===== src/rtl/riscv_core_pkg.sv =====
// Shared fetch-stage types: next-PC selects, fetch FSM states, fault codes.
// Also holds decode-field helpers used downstream of pc_fetch_unit.
package riscv_core_pkg;

  localparam int INSTR_W = 32;

  typedef enum logic [1:0] {
    PC_NA     = 2'b00,
    PC_NORMAL = 2'b01,
    PC_JUMP   = 2'b10,
    PC_BRANCH = 2'b11
  } pc_ctrl_e;

  typedef enum logic [1:0] {
    RST,
    FETCH,
    EXEC,
    HALT
  } fetch_state_e;

  typedef enum logic [1:0] {
    FLT_NONE     = 2'b00,
    FLT_PC_NA    = 2'b01,
    FLT_TIMEOUT  = 2'b10,
    FLT_MISALIGN = 2'b11
  } fault_e;

  function automatic logic [4:0] op_code(
    input logic [INSTR_W-1:0] ins
  );
    return ins[6:2];
  endfunction

  function automatic logic [3:0] sub_op_code(
    input logic [INSTR_W-1:0] ins
  );
    return {ins[30], ins[14:12]};
  endfunction

endpackage


===== src/rtl/pc_fetch_unit_if.sv =====
// Instruction-memory request/valid handshake between fetch and imem.
// master = fetch unit, slave = memory.
interface pc_fetch_unit_if #(
  parameter int XLEN = 32
);
  import riscv_core_pkg::*;

  logic               imem_req;
  logic [XLEN-1:0]    imem_addr;
  logic [INSTR_W-1:0] imem_rdata;
  logic               imem_valid;

  modport master (
    output imem_req,
    output imem_addr,
    input  imem_rdata,
    input  imem_valid
  );

  modport slave (
    input  imem_req,
    input  imem_addr,
    output imem_rdata,
    output imem_valid
  );

endinterface


===== src/rtl/pc_next_calc.sv =====
// Combinational next-PC mux, link adder and alignment handling.
// MISALIGN_TRAP_EN: misaligned candidate raises trap instead of being masked.
module pc_next_calc
  import riscv_core_pkg::*;
#(
  parameter int XLEN = 32
) (
  input  logic [XLEN-1:0] pc,
  input  pc_ctrl_e        pc_control,
  input  logic            branch_taken,
  input  logic [XLEN-1:0] branch_offset,
  input  logic [XLEN-1:0] jump_target,
  output logic [XLEN-1:0] pc_next,
  output logic [XLEN-1:0] pc_plus4,
  output logic            trap
);

  logic [XLEN-1:0] cand;
  logic [XLEN-1:0] raw;

  assign pc_plus4 = pc + XLEN'(4);

  always_comb begin
    cand = pc_plus4;
    raw  = pc_plus4;
    unique case (1'b1)
      (pc_control == PC_JUMP): begin
        cand = {jump_target[XLEN-1:1], 1'b0};
        raw  = jump_target;
      end
      (pc_control == PC_BRANCH): begin
        cand = branch_taken ? pc + branch_offset
                            : pc_plus4;
        raw  = cand;
      end
      default: begin
        cand = pc_plus4;
        raw  = pc_plus4;
      end
    endcase
  end

`ifdef MISALIGN_TRAP_EN
  // Raw jump target is checked so a set bit0 still traps.
  assign pc_next = cand;
  assign trap    = (raw[1:0] != 2'b00);
`else
  logic unused_raw;
  assign unused_raw = ^raw;
  assign pc_next    = {cand[XLEN-1:2], 2'b00};
  assign trap       = 1'b0;
`endif

endmodule


===== src/rtl/pc_fetch_unit.sv =====
// Fetch stage: PC register, imem handshake, instruction hold for decode.
// Optional MISALIGN_TRAP_EN turns misaligned next-PCs into fault 11.
module pc_fetch_unit
  import riscv_core_pkg::*;
#(
  parameter int          XLEN          = 32,
  parameter logic [31:0] RESET_PC      = 32'h0000_0000,
  parameter int          FETCH_TIMEOUT = 16
) (
  input  logic               clk,
  input  logic               rst_n,
  pc_fetch_unit_if.master    imem,
  input  logic               stall,
  input  logic [1:0]         pc_control,
  input  logic               branch_taken,
  input  logic [XLEN-1:0]    branch_offset,
  input  logic [XLEN-1:0]    jump_target,
  output logic [INSTR_W-1:0] instr,
  output logic               instr_valid,
  output logic [XLEN-1:0]    pc,
  output logic [XLEN-1:0]    pc_plus4,
  output logic               halted,
  output logic [1:0]         fault_code
);

  localparam logic [15:0] TMO = 16'(FETCH_TIMEOUT);

  fetch_state_e       state, state_n;
  logic [XLEN-1:0]    pc_n, pc_calc;
  logic [INSTR_W-1:0] instr_n;
  logic [15:0]        cnt, cnt_n;
  logic               halted_n, trap;
  logic [1:0]         fault_n;
  pc_ctrl_e           ctrl;

  assign ctrl = pc_ctrl_e'(pc_control);

  pc_next_calc #(.XLEN(XLEN)) u_next (
    .pc            (pc),
    .pc_control    (ctrl),
    .branch_taken  (branch_taken),
    .branch_offset (branch_offset),
    .jump_target   (jump_target),
    .pc_next       (pc_calc),
    .pc_plus4      (pc_plus4),
    .trap          (trap)
  );

  assign imem.imem_req  = (state == FETCH);
  assign imem.imem_addr = pc;
  assign instr_valid    = (state == EXEC);

  always_ff @(posedge clk or negedge rst_n) begin
    if (!rst_n) begin
      state      <= RST;
      pc         <= XLEN'(RESET_PC);
      instr      <= '0;
      cnt        <= '0;
      halted     <= 1'b0;
      fault_code <= FLT_NONE;
    end else begin
      state      <= state_n;
      pc         <= pc_n;
      instr      <= instr_n;
      cnt        <= cnt_n;
      halted     <= halted_n;
      fault_code <= fault_n;
    end
  end

  always_comb begin
    state_n  = state;
    pc_n     = pc;
    instr_n  = instr;
    cnt_n    = cnt;
    halted_n = halted;
    fault_n  = fault_code;
    unique case (state)
      RST: state_n = FETCH;
      FETCH: begin
        cnt_n = cnt + 16'd1;
        if (imem.imem_valid) begin
          instr_n = imem.imem_rdata;
          cnt_n   = '0;
          state_n = EXEC;
        end else if (TMO != 16'd0 && cnt_n == TMO) begin
          state_n  = HALT;
          halted_n = 1'b1;
          fault_n  = FLT_TIMEOUT;
        end
      end
      EXEC: begin
        if (!stall) begin
          if (ctrl == PC_NA) begin
            state_n  = HALT;
            halted_n = 1'b1;
            fault_n  = FLT_PC_NA;
          end else if (trap) begin
            state_n  = HALT;
            halted_n = 1'b1;
            fault_n  = FLT_MISALIGN;
          end else begin
            pc_n    = pc_calc;
            state_n = FETCH;
          end
        end
      end
      HALT: halted_n = 1'b1;
      default: state_n = RST;
    endcase
  end

endmodule


===== src/flat_wrapper.sv =====
// flat-port wrapper written by rule: the top's interface ports become plain ports
module pc_fetch_unit_flat import riscv_core_pkg::*;
#(
  parameter int          XLEN          = 32,
  parameter logic [31:0] RESET_PC      = 32'h0000_0000,
  parameter int          FETCH_TIMEOUT = 16
)
  (clk, rst_n, stall, pc_control, branch_taken, branch_offset, jump_target, instr, instr_valid, pc, pc_plus4, halted, fault_code, imem_imem_req, imem_imem_addr, imem_imem_rdata, imem_imem_valid);
  pc_fetch_unit_if #(.XLEN(XLEN)) imem_i ();
  input  logic clk;
  input  logic rst_n;
  input  logic stall;
  input  logic [1:0] pc_control;
  input  logic branch_taken;
  input  logic [XLEN-1:0] branch_offset;
  input  logic [XLEN-1:0] jump_target;
  output logic [INSTR_W-1:0] instr;
  output logic instr_valid;
  output logic [XLEN-1:0] pc;
  output logic [XLEN-1:0] pc_plus4;
  output logic halted;
  output logic [1:0] fault_code;
  output wire logic [$bits(imem_i.imem_req)-1:0] imem_imem_req;
  output wire logic [$bits(imem_i.imem_addr)-1:0] imem_imem_addr;
  input wire logic [$bits(imem_i.imem_rdata)-1:0] imem_imem_rdata;
  input wire logic [$bits(imem_i.imem_valid)-1:0] imem_imem_valid;
  assign imem_imem_req = imem_i.imem_req;
  assign imem_imem_addr = imem_i.imem_addr;
  assign imem_i.imem_rdata = imem_imem_rdata;
  assign imem_i.imem_valid = imem_imem_valid;
  pc_fetch_unit #(.XLEN(XLEN), .RESET_PC(RESET_PC), .FETCH_TIMEOUT(FETCH_TIMEOUT)) u_core (.clk(clk), .rst_n(rst_n), .imem(imem_i), .stall(stall), .pc_control(pc_control), .branch_taken(branch_taken), .branch_offset(branch_offset), .jump_target(jump_target), .instr(instr), .instr_valid(instr_valid), .pc(pc), .pc_plus4(pc_plus4), .halted(halted), .fault_code(fault_code));
endmodule

===== config.mk =====
export PLATFORM = asap7
export DESIGN_NAME = pc_fetch_unit_flat
export DESIGN_NICKNAME = d
export VERILOG_FILES = /design/src/rtl/riscv_core_pkg.sv /design/src/rtl/pc_fetch_unit_if.sv /design/src/rtl/pc_next_calc.sv /design/src/rtl/pc_fetch_unit.sv /design/src/flat_wrapper.sv
export SDC_FILE = /design/constraint.sdc
export NUM_CORES = 1
export LEC_CHECK = 0
export BUFFER_PORTS_ARGS = -buffer_cell BUFx2_ASAP7_75t_R
export CAP_MARGIN = 25
export CORE_UTILIZATION = 50
export CORNER = TC
export CTS_CLUSTER_DIAMETER = 5
export DETAILED_ROUTE_END_ITERATION = 8
export GPL_TIMING_DRIVEN = 0
export PLACE_DENSITY = 0.82
export SLEW_MARGIN = 20
export SYNTH_ARGS = -nofsm -noshare
export SYNTH_HDL_FRONTEND = slang
export SYNTH_SLANG_ARGS = --single-unit

===== constraint.sdc =====
# times in ps, capacitances in fF
create_clock -name clk -period 550 [get_ports clk]
set_clock_uncertainty 5 [all_clocks]
set_input_delay 110 -clock clk [delete_from_list [all_inputs] [get_ports clk]]
set_output_delay 110 -clock clk [all_outputs]
set_load 1 [all_outputs]

# Yosys cells after proc, flatten, opt, wreduce, memory -nomap -nowiden

Cells that the tools add are included.

$add $sub $neg: 3
Eq/ne operators: 11
Mux-type cells: 18
Bitwise gates (word level): 2
Reduce and logical (&&, ||, !) cells: 10

Operator list:

| kind                                                   | number |
|---|---|
| one-hot mux 32 bit (2 select lines)                    | 1 |
| adder 32 x 3 -> 32 bit (second input constant)         | 1 |
| adder 32 bit                                           | 1 |
| two-way mux 32 bit                                     | 1 |
| adder 16 x 1 -> 16 bit (second input constant)         | 1 |
| equality test 16 x 5 -> 1 bit (second input constant)  | 1 |
| two-way mux 16 bit                                     | 1 |
| two-way mux 2 bit                                      | 8 |
| AND reduction 5 bit                                    | 2 |
| equality test 2 bit (second input constant)            | 4 |
| one-hot mux 2 bit (3 select lines)                     | 1 |
| AND reduction 3 bit                                    | 2 |
| nonzero test 3 bit                                     | 2 |
| zero test 2 bit                                        | 2 |
| two-way mux 1 bit                                      | 4 |
| inequality test 2 x 1 -> 1 bit (second input constant) | 2 |
| inequality test 2 bit (second input constant)          | 2 |
| one-hot mux 2 bit (2 select lines)                     | 1 |
| inequality test 3 x 1 -> 1 bit (second input constant) | 1 |
| one-hot mux 1 bit (3 select lines)                     | 1 |
| equality test 2 x 1 -> 1 bit (second input constant)   | 1 |
| inverter 1 bit                                         | 2 |
| AND reduction 2 bit                                    | 1 |
| nonzero test 2 bit                                     | 1 |

Bits in registers: 83
Bits of input ports: 103
Output and inout bits: 133
Word-level logic and storage cells: 50

# Depth between registers and ports, before layout

Gate-level depths: netlist of the first run.

Word-level depth: 5
Mapped depth: 12
Mapped depth without buffers: 10

# Modules after synthesis

A second synthesis of the first run with hierarchy kept.

Cells, all modules: 881
Area total of the unflattened synthesis: 112.033 um2

Modules (own cells, without submodules):

| module        | instances | cells each | area an instance (um2) | sequential area each (um2) |
|---|---|---|---|---|
| pc_fetch_unit | 1         | 447        | 61.032                 | 32.222 |
| pc_next_calc  | 1         | 434        | 51.001                 | 0.000 |

# Worst setup path before layout of the first run

Ideal clock, no wire load.

Kind: register to register
Start point: reg u_core.pc[4] (netlist: u_core.imem.imem_addr[4])
End point: reg u_core.pc[24] (netlist: u_core.imem.imem_addr[24])
Library setup time: 8.5 ps
Data arrival time: 460.2 ps
Data required time: 536.5 ps
Setup slack: 76.3 ps
Stages on the path, launching flop included: 12
Path buffers: 1
Clock period less this slack: 473.7 ps
Cells stage by stage: DFFASRHQNx1 -> BUFx3 -> OR4x2 -> OR3x2 -> OR5x1 -> OR3x1 -> XNOR2x1 -> AO221x1 -> OR3x1 -> AO21x1 -> AND2x2 -> OA211x2

Word-level cells in the longest chain between the ends: 3
Elaborated cells on any way between the ends: 4
Classes of those cells: add/sub (2); mux (2)

RTL lines:

| item                                  | RTL line            | source |
|---|---|---|
| start, declared                       | pc_fetch_unit.sv:20 | `output logic [XLEN-1:0] pc,` |
| start signal, assigned                | pc_fetch_unit.sv:56 | `pc <= XLEN'(RESET_PC);` |
| start signal, assigned                | pc_fetch_unit.sv:63 | `pc <= pc_n;` |
| adder 32 x 3 -> 32 bit *              | pc_next_calc.sv:21  | `assign pc_plus4 = pc + XLEN'(4);` |
| named net pc_plus4[24]                | flat_wrapper.sv:20  | `output logic [XLEN-1:0] pc_plus4;` |
| two-way mux 32 bit                    | pc_next_calc.sv:32  | `cand = branch_taken ? pc + branch_offset` |
| one-hot mux 32 bit (2 select lines) * | pc_next_calc.sv:26  | `unique case (1'b1)` |

The timed path passes the listed nets; every way through them passes the cells marked *.
A chain may end at the register's enable or synchronous reset.

# Worst setup path in the final report of the first run

Start point: reg u_core.pc[8] (netlist: u_core.imem.imem_addr[8])
End point: out pc_plus4[31]

Word-level cells in the longest chain between the ends: 1

RTL lines:

| item                   | RTL line |
|---|---|
| adder 32 x 3 -> 32 bit | pc_next_calc.sv:21 |
| end, declared          | flat_wrapper.sv:20 |

Every way passes these cells.

==> results of run 1 <==
through the flow:
stage	TNS, ps	std cells	setup WS, ps
after floorplan	0	926	76.3
after global placement	0	1254	41.4
after detailed placement	0	1256	40.7
after CTS	0	1279	0.806
final	0	1287	6.60
after global routing	-1.42	1287	-1.42
state kept, by name (all words and copies together), names as in the netlist:
register,flops
u_core.imem.imem_addr,30
u_core.cnt,16
u_core.fault_code,2
u_core.state,2
u_core.instr,32
u_core.halted,1
routing by layer:
metal  GRT usage, %  up-vias  share of wire (%)  wire length [um]
M7                0        -                  0                 0
M4             3.49      179                 14               389
M1                -     3484                  -                 -
M3             23.5      810                 46              1330
M6                0        0              0.035                 1
M2             27.6     5013                 33               953
M5             5.58        2                6.8               194
cells in the mapped netlist, drive strengths merged, types with 2 or more instances:
master	instances
OAI22	2
AO21	98
OAI21	35
OA22	3
OR2	24
AO221	18
AND4	6
OA211	19
OR5	6
OA21	22
NAND2	30
AND2	44
BUF	77
XOR2	5
AND5	3
OR4	13
OR3	25
NAND3	6
AO31	4
AOI211	4
AOI221	18
AO32	7
INV	97
NOR2	42
AOI22	16
AOI21	13
AO22	6
MAJ	22
XNOR2	59
DFFASRHQN	83
NOR3	2
AND3	25
cells by family after synthesis:
| family | Yosys count |
|---|---|
| and+or+nand+nor | 226 |
| DFF | 83 |
| xor gates and xnor gates | 64 |
| AOI/OAI and AO/OA | 268 |
| buffers and inverters | 174 |
| adders and majority gates | 22 |
| other | 2 |
final cells by class:
cell class                      count  area (sq um)  area share [%]
Buffer                             77          5.67            4.21
Clock buffer                       10          1.12           0.834
Clock inverter                      6          1.08           0.801
Inverter                           97          4.24            3.15
Multi-Input combinational cell    580          65.9            49.0
Sequential cell                    83          31.5            23.4
Tap cell                          106          3.09            2.30
Tie cell                           89          3.89            2.89
Timing Repair Buffer              239          18.2            13.5
layout by cell type, fill, tap and decap left out, types with 4 or more instances in the layout:
cell and instances:
INVx1_ASAP7_75t_R 97, AO32x1_ASAP7_75t_R 7, AOI22x1_ASAP7_75t_R 16, BUFx4_ASAP7_75t_R 9, BUFx3_ASAP7_75t_R 20, AOI21x1_ASAP7_75t_R 13
XOR2x2_ASAP7_75t_R 5, AND2x2_ASAP7_75t_R 44, NAND3x1_ASAP7_75t_R 6, DFFASRHQNx1_ASAP7_75t_R 83, MAJx2_ASAP7_75t_R 22, OA21x2_ASAP7_75t_R 22
AND3x1_ASAP7_75t_R 25, AOI221x1_ASAP7_75t_R 18, AO22x1_ASAP7_75t_R 6, OA211x2_ASAP7_75t_R 19, TIELOx1_ASAP7_75t_R 6, NOR2x1_ASAP7_75t_R 42
AO221x1_ASAP7_75t_R 18, BUFx2_ASAP7_75t_R 294, AOI211x1_ASAP7_75t_R 4, XNOR2x2_ASAP7_75t_R 57, OR3x1_ASAP7_75t_R 24, AO31x2_ASAP7_75t_R 4
OR4x1_ASAP7_75t_R 11, TIEHIx1_ASAP7_75t_R 83, NAND2x1_ASAP7_75t_R 30, AND4x1_ASAP7_75t_R 6, AO21x1_ASAP7_75t_R 98, OR2x2_ASAP7_75t_R 24
OAI21x1_ASAP7_75t_R 35, OR5x1_ASAP7_75t_R 6
timing repair:
item | CTS | global route
endpoints found under the setup margin | 5 | 4
setup buffers | 7 | 8
endpoints found under the hold margin | 0 | 0
gates resized for setup | 2 | 0
pin swaps | 5 | 2
power by group through the flow:
stage / combinational [mW] / sequential, mW / clock [mW]
after global routing: 0.974 / 0.348 / 0.128
after global placement: 0.902 / 0.350 / 0
after floorplan: 0.672 / 0.341 / 0
after CTS: 0.921 / 0.344 / 0.122
after detailed placement: 0.911 / 0.351 / 0
final: 0.933 / 0.343 / 0.121
worst reg2reg max path, stage delays in order, from the launching register on:
cell and delay, ps:
DFFASRHQNx1_ASAP7_75t_R 60, BUFx3_ASAP7_75t_R 28, OR4x1_ASAP7_75t_R 47, OR3x2_ASAP7_75t_R 46, OR5x1_ASAP7_75t_R 56, OR3x1_ASAP7_75t_R 35, BUFx3_ASAP7_75t_R 22, XNOR2x1_ASAP7_75t_R 24
AO221x1_ASAP7_75t_R 49, OR3x1_ASAP7_75t_R 36, AO21x1_ASAP7_75t_R 22, AND2x2_ASAP7_75t_R 19, OA211x2_ASAP7_75t_R 34
worst paths after layout:
path | endpoint | cells after the start | slack [ps] | from
max | pc_plus4[31] | 8 | 7 | u_core.imem.imem_addr[8]
min | u_core.cnt[15] | 1 | 37 | rst_n
max reg2reg | u_core.imem.imem_addr[24] | 12 | 62 | u_core.imem.imem_addr[8]
min reg2reg | u_core.fault_code[0] | 1 | 52 | u_core.fault_code[0]
max in group asynchronous | u_core.imem.imem_addr[21] | 2 | 422 | rst_n
min in group clk | u_core.instr[29] | 2 | 52 | imem_imem_rdata[29]
==> results.txt, run 1 <==
The synthesis warning total came out at 1. The utilization of the core after routing is 64.5%. The detailed placement HPWL came out at approximately 2300 um.

The net switching power figure is 0.590 mW. TritonCTS built the clock tree. The hold-fix buffer count after cts came out at 0. The predominant post-synthesis flop cell is DFFASRHQNx1_ASAP7_75t_R.

The critical path contains buffers and inverters numbering 2 combined. The clock tree root buffer cell is BUFx4_ASAP7_75t_R. Static timing analysis puts the maximum clock frequency at around 1.8 GHz.

The die extent in y is 16.7 um. The hold violation total from the final report is 0. The share of power burned in the clock network came out at approximately 8.7%. After clock tree synthesis, the clock-pin slew on the worst setup and hold paths is approximately 30 ps. Counting flops and latches in the post-synthesis netlist gives 83. The distinct cell type count after synthesis is 41. The largest single stage delay on the critical path is a little over 60 ps. The weighted congestion reported at the end of routability-driven placement is slightly above 0.6. The number of antenna diodes in the final layout is 0. The number of core rows is between 50 and 60. The switching fraction of total power came out at between 40% and 50%. The number of maximum-capacitance constraint violations came out at 0. At the pin with the least slew margin, the transition time is about 90 ps.

The number of nets in the finished design is ~1,300. The count of nets left with antenna violations once routing finished came out at 0. The total standard cell area after synthesis came out at between 100 and 150 sq um.

The logic gate share of total power is approximately 67%. On the critical path the largest part of the delay comes from simple AND/OR/NAND/NOR gates. Counting flops with an async set or reset pin after synthesis yields a share of 100%. The routed design could run at a clock period as short as between 500 and 600 ps. The post-synthesis compound-gate area fraction is 29.6%. The final non-filler cell area is 135 sq um. The total global routing overflow came out at 0. The buffer depth of the longest clock path is 2. For this design the ratio of total power to cell area is between 10,000 and 15,000 nW/um^2. The leakage power summed over all cells is 99.8 nW. By area the synthesized netlist is led by DFFASRHQNx1_ASAP7_75t_R 29%, XNOR2x2_ASAP7_75t_R 8.5%, AO21x1_ASAP7_75t_R 8.0%. The synthesized-area fraction occupied by and/or/nand/nor cells came out at about a fifth. Of all nets on the critical path, the largest fanout is 6. The power consumption is ~1.4 mW.

The number of fillers in the final layout came out at approximately 1,200. At the worst endpoint, the arrival time is approximately 430 ps. Cell internal power was estimated by the tool at between 0.8 and 0.9 mW. The die covers between 200 and 300 sq um. The relative contribution of sequential cells to total power is around a quarter. The clock latency on the worst-skew pair is ~67 ps. The worst IR drop on VDD is between 0.003 and 0.004 V.

Walking the worst path, the cells encountered are BUFx3 -> OR4x1 -> OR3x2 -> OR3x1 -> OR4x2 -> OR3x1 -> XNOR2x2 -> BUFx2. The fraction of layout cells with a size suffix above 1 is about 46%. The worst slew slack as a fraction of its limit came out at 72.5%.

The wire length per cell after detailed routing is between 2 and 2.5 um. The number of pins exceeding their max-slew limit in the final report is 0. The CTS sink count is 83. The min-delay analysis places its worst path in the category primary input to async pin. The via count of the first global-routing pass came out at 8,570. The initial utilization of the core area, before any placement, comes to between 50% and 60%. The post-synthesis share of cell area spent on xor and xnor gates is under 10%.

The average vias per placed instance is 7.37. The global-route wire length before repair came out at approximately 4400 um. Compared with the post-synthesis result, the final layout area differs by 25.4%. The total wire length after detailed routing is 2870 um. The starting DRC count in detailed routing came out at between 200 and 250. The area fraction of the dominant cell type after synthesis came out at between 20% and 30%. The total I/O pin count came out at around 240. By area, the combinational part of the netlist is dominated by compound AO/OA/AOI/OAI gates. The mean cell area of the mapped netlist came out at ~0.13 sq um. For the worst setup path, the data required time is around 440 ps. TritonCTS created 9 clock buffers. In this run the number of H-tree levels came out at 3. Entering global routing, the biggest net connects 35 pins. The worst setup path is captured at a primary output. The type of the setup path with the least slack is flip-flop to primary output. Sequential elements use 29.3% of the synthesized area. The share of synthesized cell area in full adder, half adder and majority cells came out at 2.69%. The most area-hungry cell type in the Yosys netlist is DFFASRHQNx1_ASAP7_75t_R.

In the routed design, unresolved DRC markers number 0. The global router's overall resource usage came out at about 12%. Summing all placed instances gives a cell area of 131 sq um. By instance count, the cell type seen most on the critical path is OR3x1_ASAP7_75t_R.

The area of the core is approximately 210 sq um. The run finished with clean final reports. The total number of vias is ~9,500. In this run the tool buffered the top-level ports with 222 buffer cells.

The die is 16.7 um wide. The largest individual stage delay along the critical path comes from the cell DFFASRHQNx1_ASAP7_75t_R. The synthesized netlist cell count is roughly 840.

Dividing the final minimum period by the clock period gives between 90% and 100%. Hold is met by ~37 ps. STA classifies the critical path startpoint as a flip-flop. The number of failing setup endpoints in the final timing report came out at 0. The number of iterations in the first detailed-routing pass is 4.
Note: power is estimated with default switching activity, not from simulation.
==> inputs of run 2 (changes only) <==
==> constraint.sdc (replaced) <==
# times in ps, capacitances in fF
create_clock -name clk -period 570 [get_ports clk]
set_clock_uncertainty 5 [all_clocks]
set_input_delay 114 -clock clk [delete_from_list [all_inputs] [get_ports clk]]
set_output_delay 114 -clock clk [all_outputs]
set_load 1 [all_outputs]
==> run 2 against run 1 <==
- final area fell by 0.60%
- clock power down 3%
- critical path type unchanged
- critical path depth unchanged
==> results.txt, run 2 (synthesized netlist as in run 1, its figures left out) <==
The total die area came out at between 200 and 300 sq um. The areal power density over the cells is around 10000 nW/um^2. The peak per-stage delay on the critical path is 60 ps. The buffer depth of the longest clock path came out at 2.

The TritonCTS buffer count came out at 9. In this run the vertical extent of the chip is roughly 17 um. The utilization of the core after routing is roughly 64%. STA puts the critical path data required time at roughly 450 ps. After detailed routing, the average wire length per cell comes to roughly 2.2 um. Clock-pin slew was measured on the worst setup and hold paths at 30 ps. The number of non-filler instances in the completed layout came out at 1,278.

The weighted congestion reported at the end of routability-driven placement is ~0.62. The effective utilization at floorplan is about half. For this block, the initial DRC count from the detailed router was between 200 and 250.

The cell count after placement is 1,256. The global router's overall resource usage is 12.2%. The transition time at the pin with the least slew margin came out at between 80 and 90 ps. The CTS H-tree depth is 3. The critical path goes through BUFx2 -> OR4x1 -> OR3x2 -> OR3x1 -> OR4x2 -> OR3x1 -> XNOR2x2 -> BUFx2. The critical path contains buffers and inverters numbering 2 combined. The routed design could run at a clock period as short as ~560 ps. The number of core rows came out at 53. The register with the most flip-flops in the final layout is u_core.instr. In the final timing run, aggregate negative setup slack is 0 ps.

After detailed routing, the total wire length is 2850 um. The hold-fix buffer count after cts is 0. Prior to clock tree synthesis, the placed netlist has a worst setup slack of approximately 57 ps. The number of nets with antenna violations after detailed routing came out at 0. In the post-route analysis, the smallest setup slack over all paths is between 10 and 15 ps. The register with the most flip-flops in the layout has 32 of them. For the worst flop-to-flop path, the logic depth is 12. The worst slew slack as a fraction of its limit is between 70 and 80%. The CTS sink count came out at 83. The number of failing setup endpoints in the final timing report came out at 0. The area of all sequential standard cells came out at 31.5 sq um. The CTS tree is done. IR analysis of the VDD net gives a maximum drop of approximately 0.0029 V. The fraction of layout cells with a size suffix above 1 came out at 45.1%. Detailed routing inserted a total of 9,421 vias. The global-route wire length before repair came out at approximately 4400 um. The clock tree root buffer cell is BUFx4_ASAP7_75t_R. The most common cell after layout, fill and taps aside is BUFx2_ASAP7_75t_R. The number of nets in the finished design is ~1,300. The number of iterations in the first detailed-routing pass came out at 4. The pin count of the biggest net entering global routing is 35. The detailed placement HPWL came out at 2280 um. The total global routing overflow is 0.

The clock latency on the worst-skew pair came out at slightly below 70 ps. In the finished design, the share of the clock period the worst path needs comes to between 90% and 100%. The horizontal die dimension came out at around 17 um. The leakage power summed over all cells came out at 98.5 nW. The worst-case hold slack is a little over 40 ps. On the critical path, the stage with the largest delay is an instance of DFFASRHQNx1_ASAP7_75t_R.

Setup repair after global routing left no endpoint under its margin. In the layout the commonest cells are 295 x BUFx2_ASAP7_75t_R, 98 x AO21x1_ASAP7_75t_R, 97 x INVx1_ASAP7_75t_R. The kind of end point of the critical path is a primary output. For the worst setup path, the data arrival time is around 440 ps.

The beginning of the worst register-to-register path is u_core.imem.imem_addr[8]. The total I/O pin count came out at roughly 240. The number of maximum-capacitance constraint violations came out at 0. Counting the fill cells in the layout gives 1,167. The hold violation total from the final report came out at 0. The number of pins exceeding their max-slew limit in the final report came to 0. The number of input and output port buffers inserted came out at roughly 220. The final non-filler cell area is roughly 130 sq um. The end of the worst register-to-register path is u_core.imem.imem_addr[24]. STA classifies the critical path startpoint as a flip-flop. The cell class contributing the biggest share of worst-path delay is simple AND/OR/NAND/NOR gates. The repair_antennas step left the layout with diodes totalling 0. The via count of the first global-routing pass is between 8,000 and 9,000. The run finished with clean final reports. The worst reg-to-reg setup slack came out at 74 ps. After detailed routing, the number of vias per cell comes to roughly 7.4. The power consumption is approximately 1.3 mW. The worst setup path is of the flip-flop to primary output kind.

After floorplanning, the core was sized to cover approximately 210 sq um. Derived from the worst setup path, the maximum achievable clock frequency is around 1.8 GHz. The total area of multi-input combinational cells came out at ~66 sq um. The path class of the tightest hold or removal check is primary input to async pin.

The maximum fanout along the worst path is 6. In the routed design, unresolved DRC markers number 0. Relative to the synthesized area, the layout overhead comes to 24.7%. The cell area after placement is ~130 sq um.
==> run 2: repair_timing <==
| action | in CTS | in global routing |
|---|---|---|
| setup endpoints to repair | 4 | 4 |
| resized for setup | 1 | 0 |
| setup buffers | 3 | 3 |
| pin swaps | 3 | 2 |
==> run 2: how the worst max path moves through the flow <==
| stage | cells after the start | from | end | slack (ps) |
|---|---|---|---|---|
| 2_1_floorplan | 11 | u_core.imem.imem_addr[4] | u_core.imem.imem_addr[24] | 96 |
| 3_3_place_gp | 8 | u_core.imem.imem_addr[2] | pc_plus4[26] | 57 |
| 3_5_place_dp | 9 | u_core.imem.imem_addr[4] | pc_plus4[26] | 57 |
| 4_1_cts | 8 | u_core.imem.imem_addr[8] | pc_plus4[31] | 0.8 |
| 5_1_grt | 9 | u_core.imem.imem_addr[3] | pc_plus4[26] | 2 |
| 6_report | 8 | u_core.imem.imem_addr[8] | pc_plus4[31] | 12 |
==> run 2: final cells by class <==
class / count / share of cell area [%]
plain buffers: 77 / 4.23
clock buffers: 10 / 0.839
clock inverters: 6 / 0.806
inverters: 97 / 3.17
multi-input cells: 580 / 49.3
flip-flops and latches: 83 / 23.5
well taps: 106 / 2.31
tie cells: 89 / 2.91
repair buffers: 230 / 13.0
==> run 2: where the power goes <==
| group | switching (mW) | internal (mW) |
|---|---|---|
| sequential | 0.0684 | 0.264 |
| combinational | 0.424 | 0.463 |
| clock | 0.0737 | 0.0433 |
==> run 2: routing by layer <==
metal	up-vias	wire (um)	global-route usage, %
M6	0	1	0
M1	3467	-	-
M4	185	360	3.49
M5	2	196	5.58
M7	-	0	0
M3	759	1320	23.5
M2	5008	969	27.5
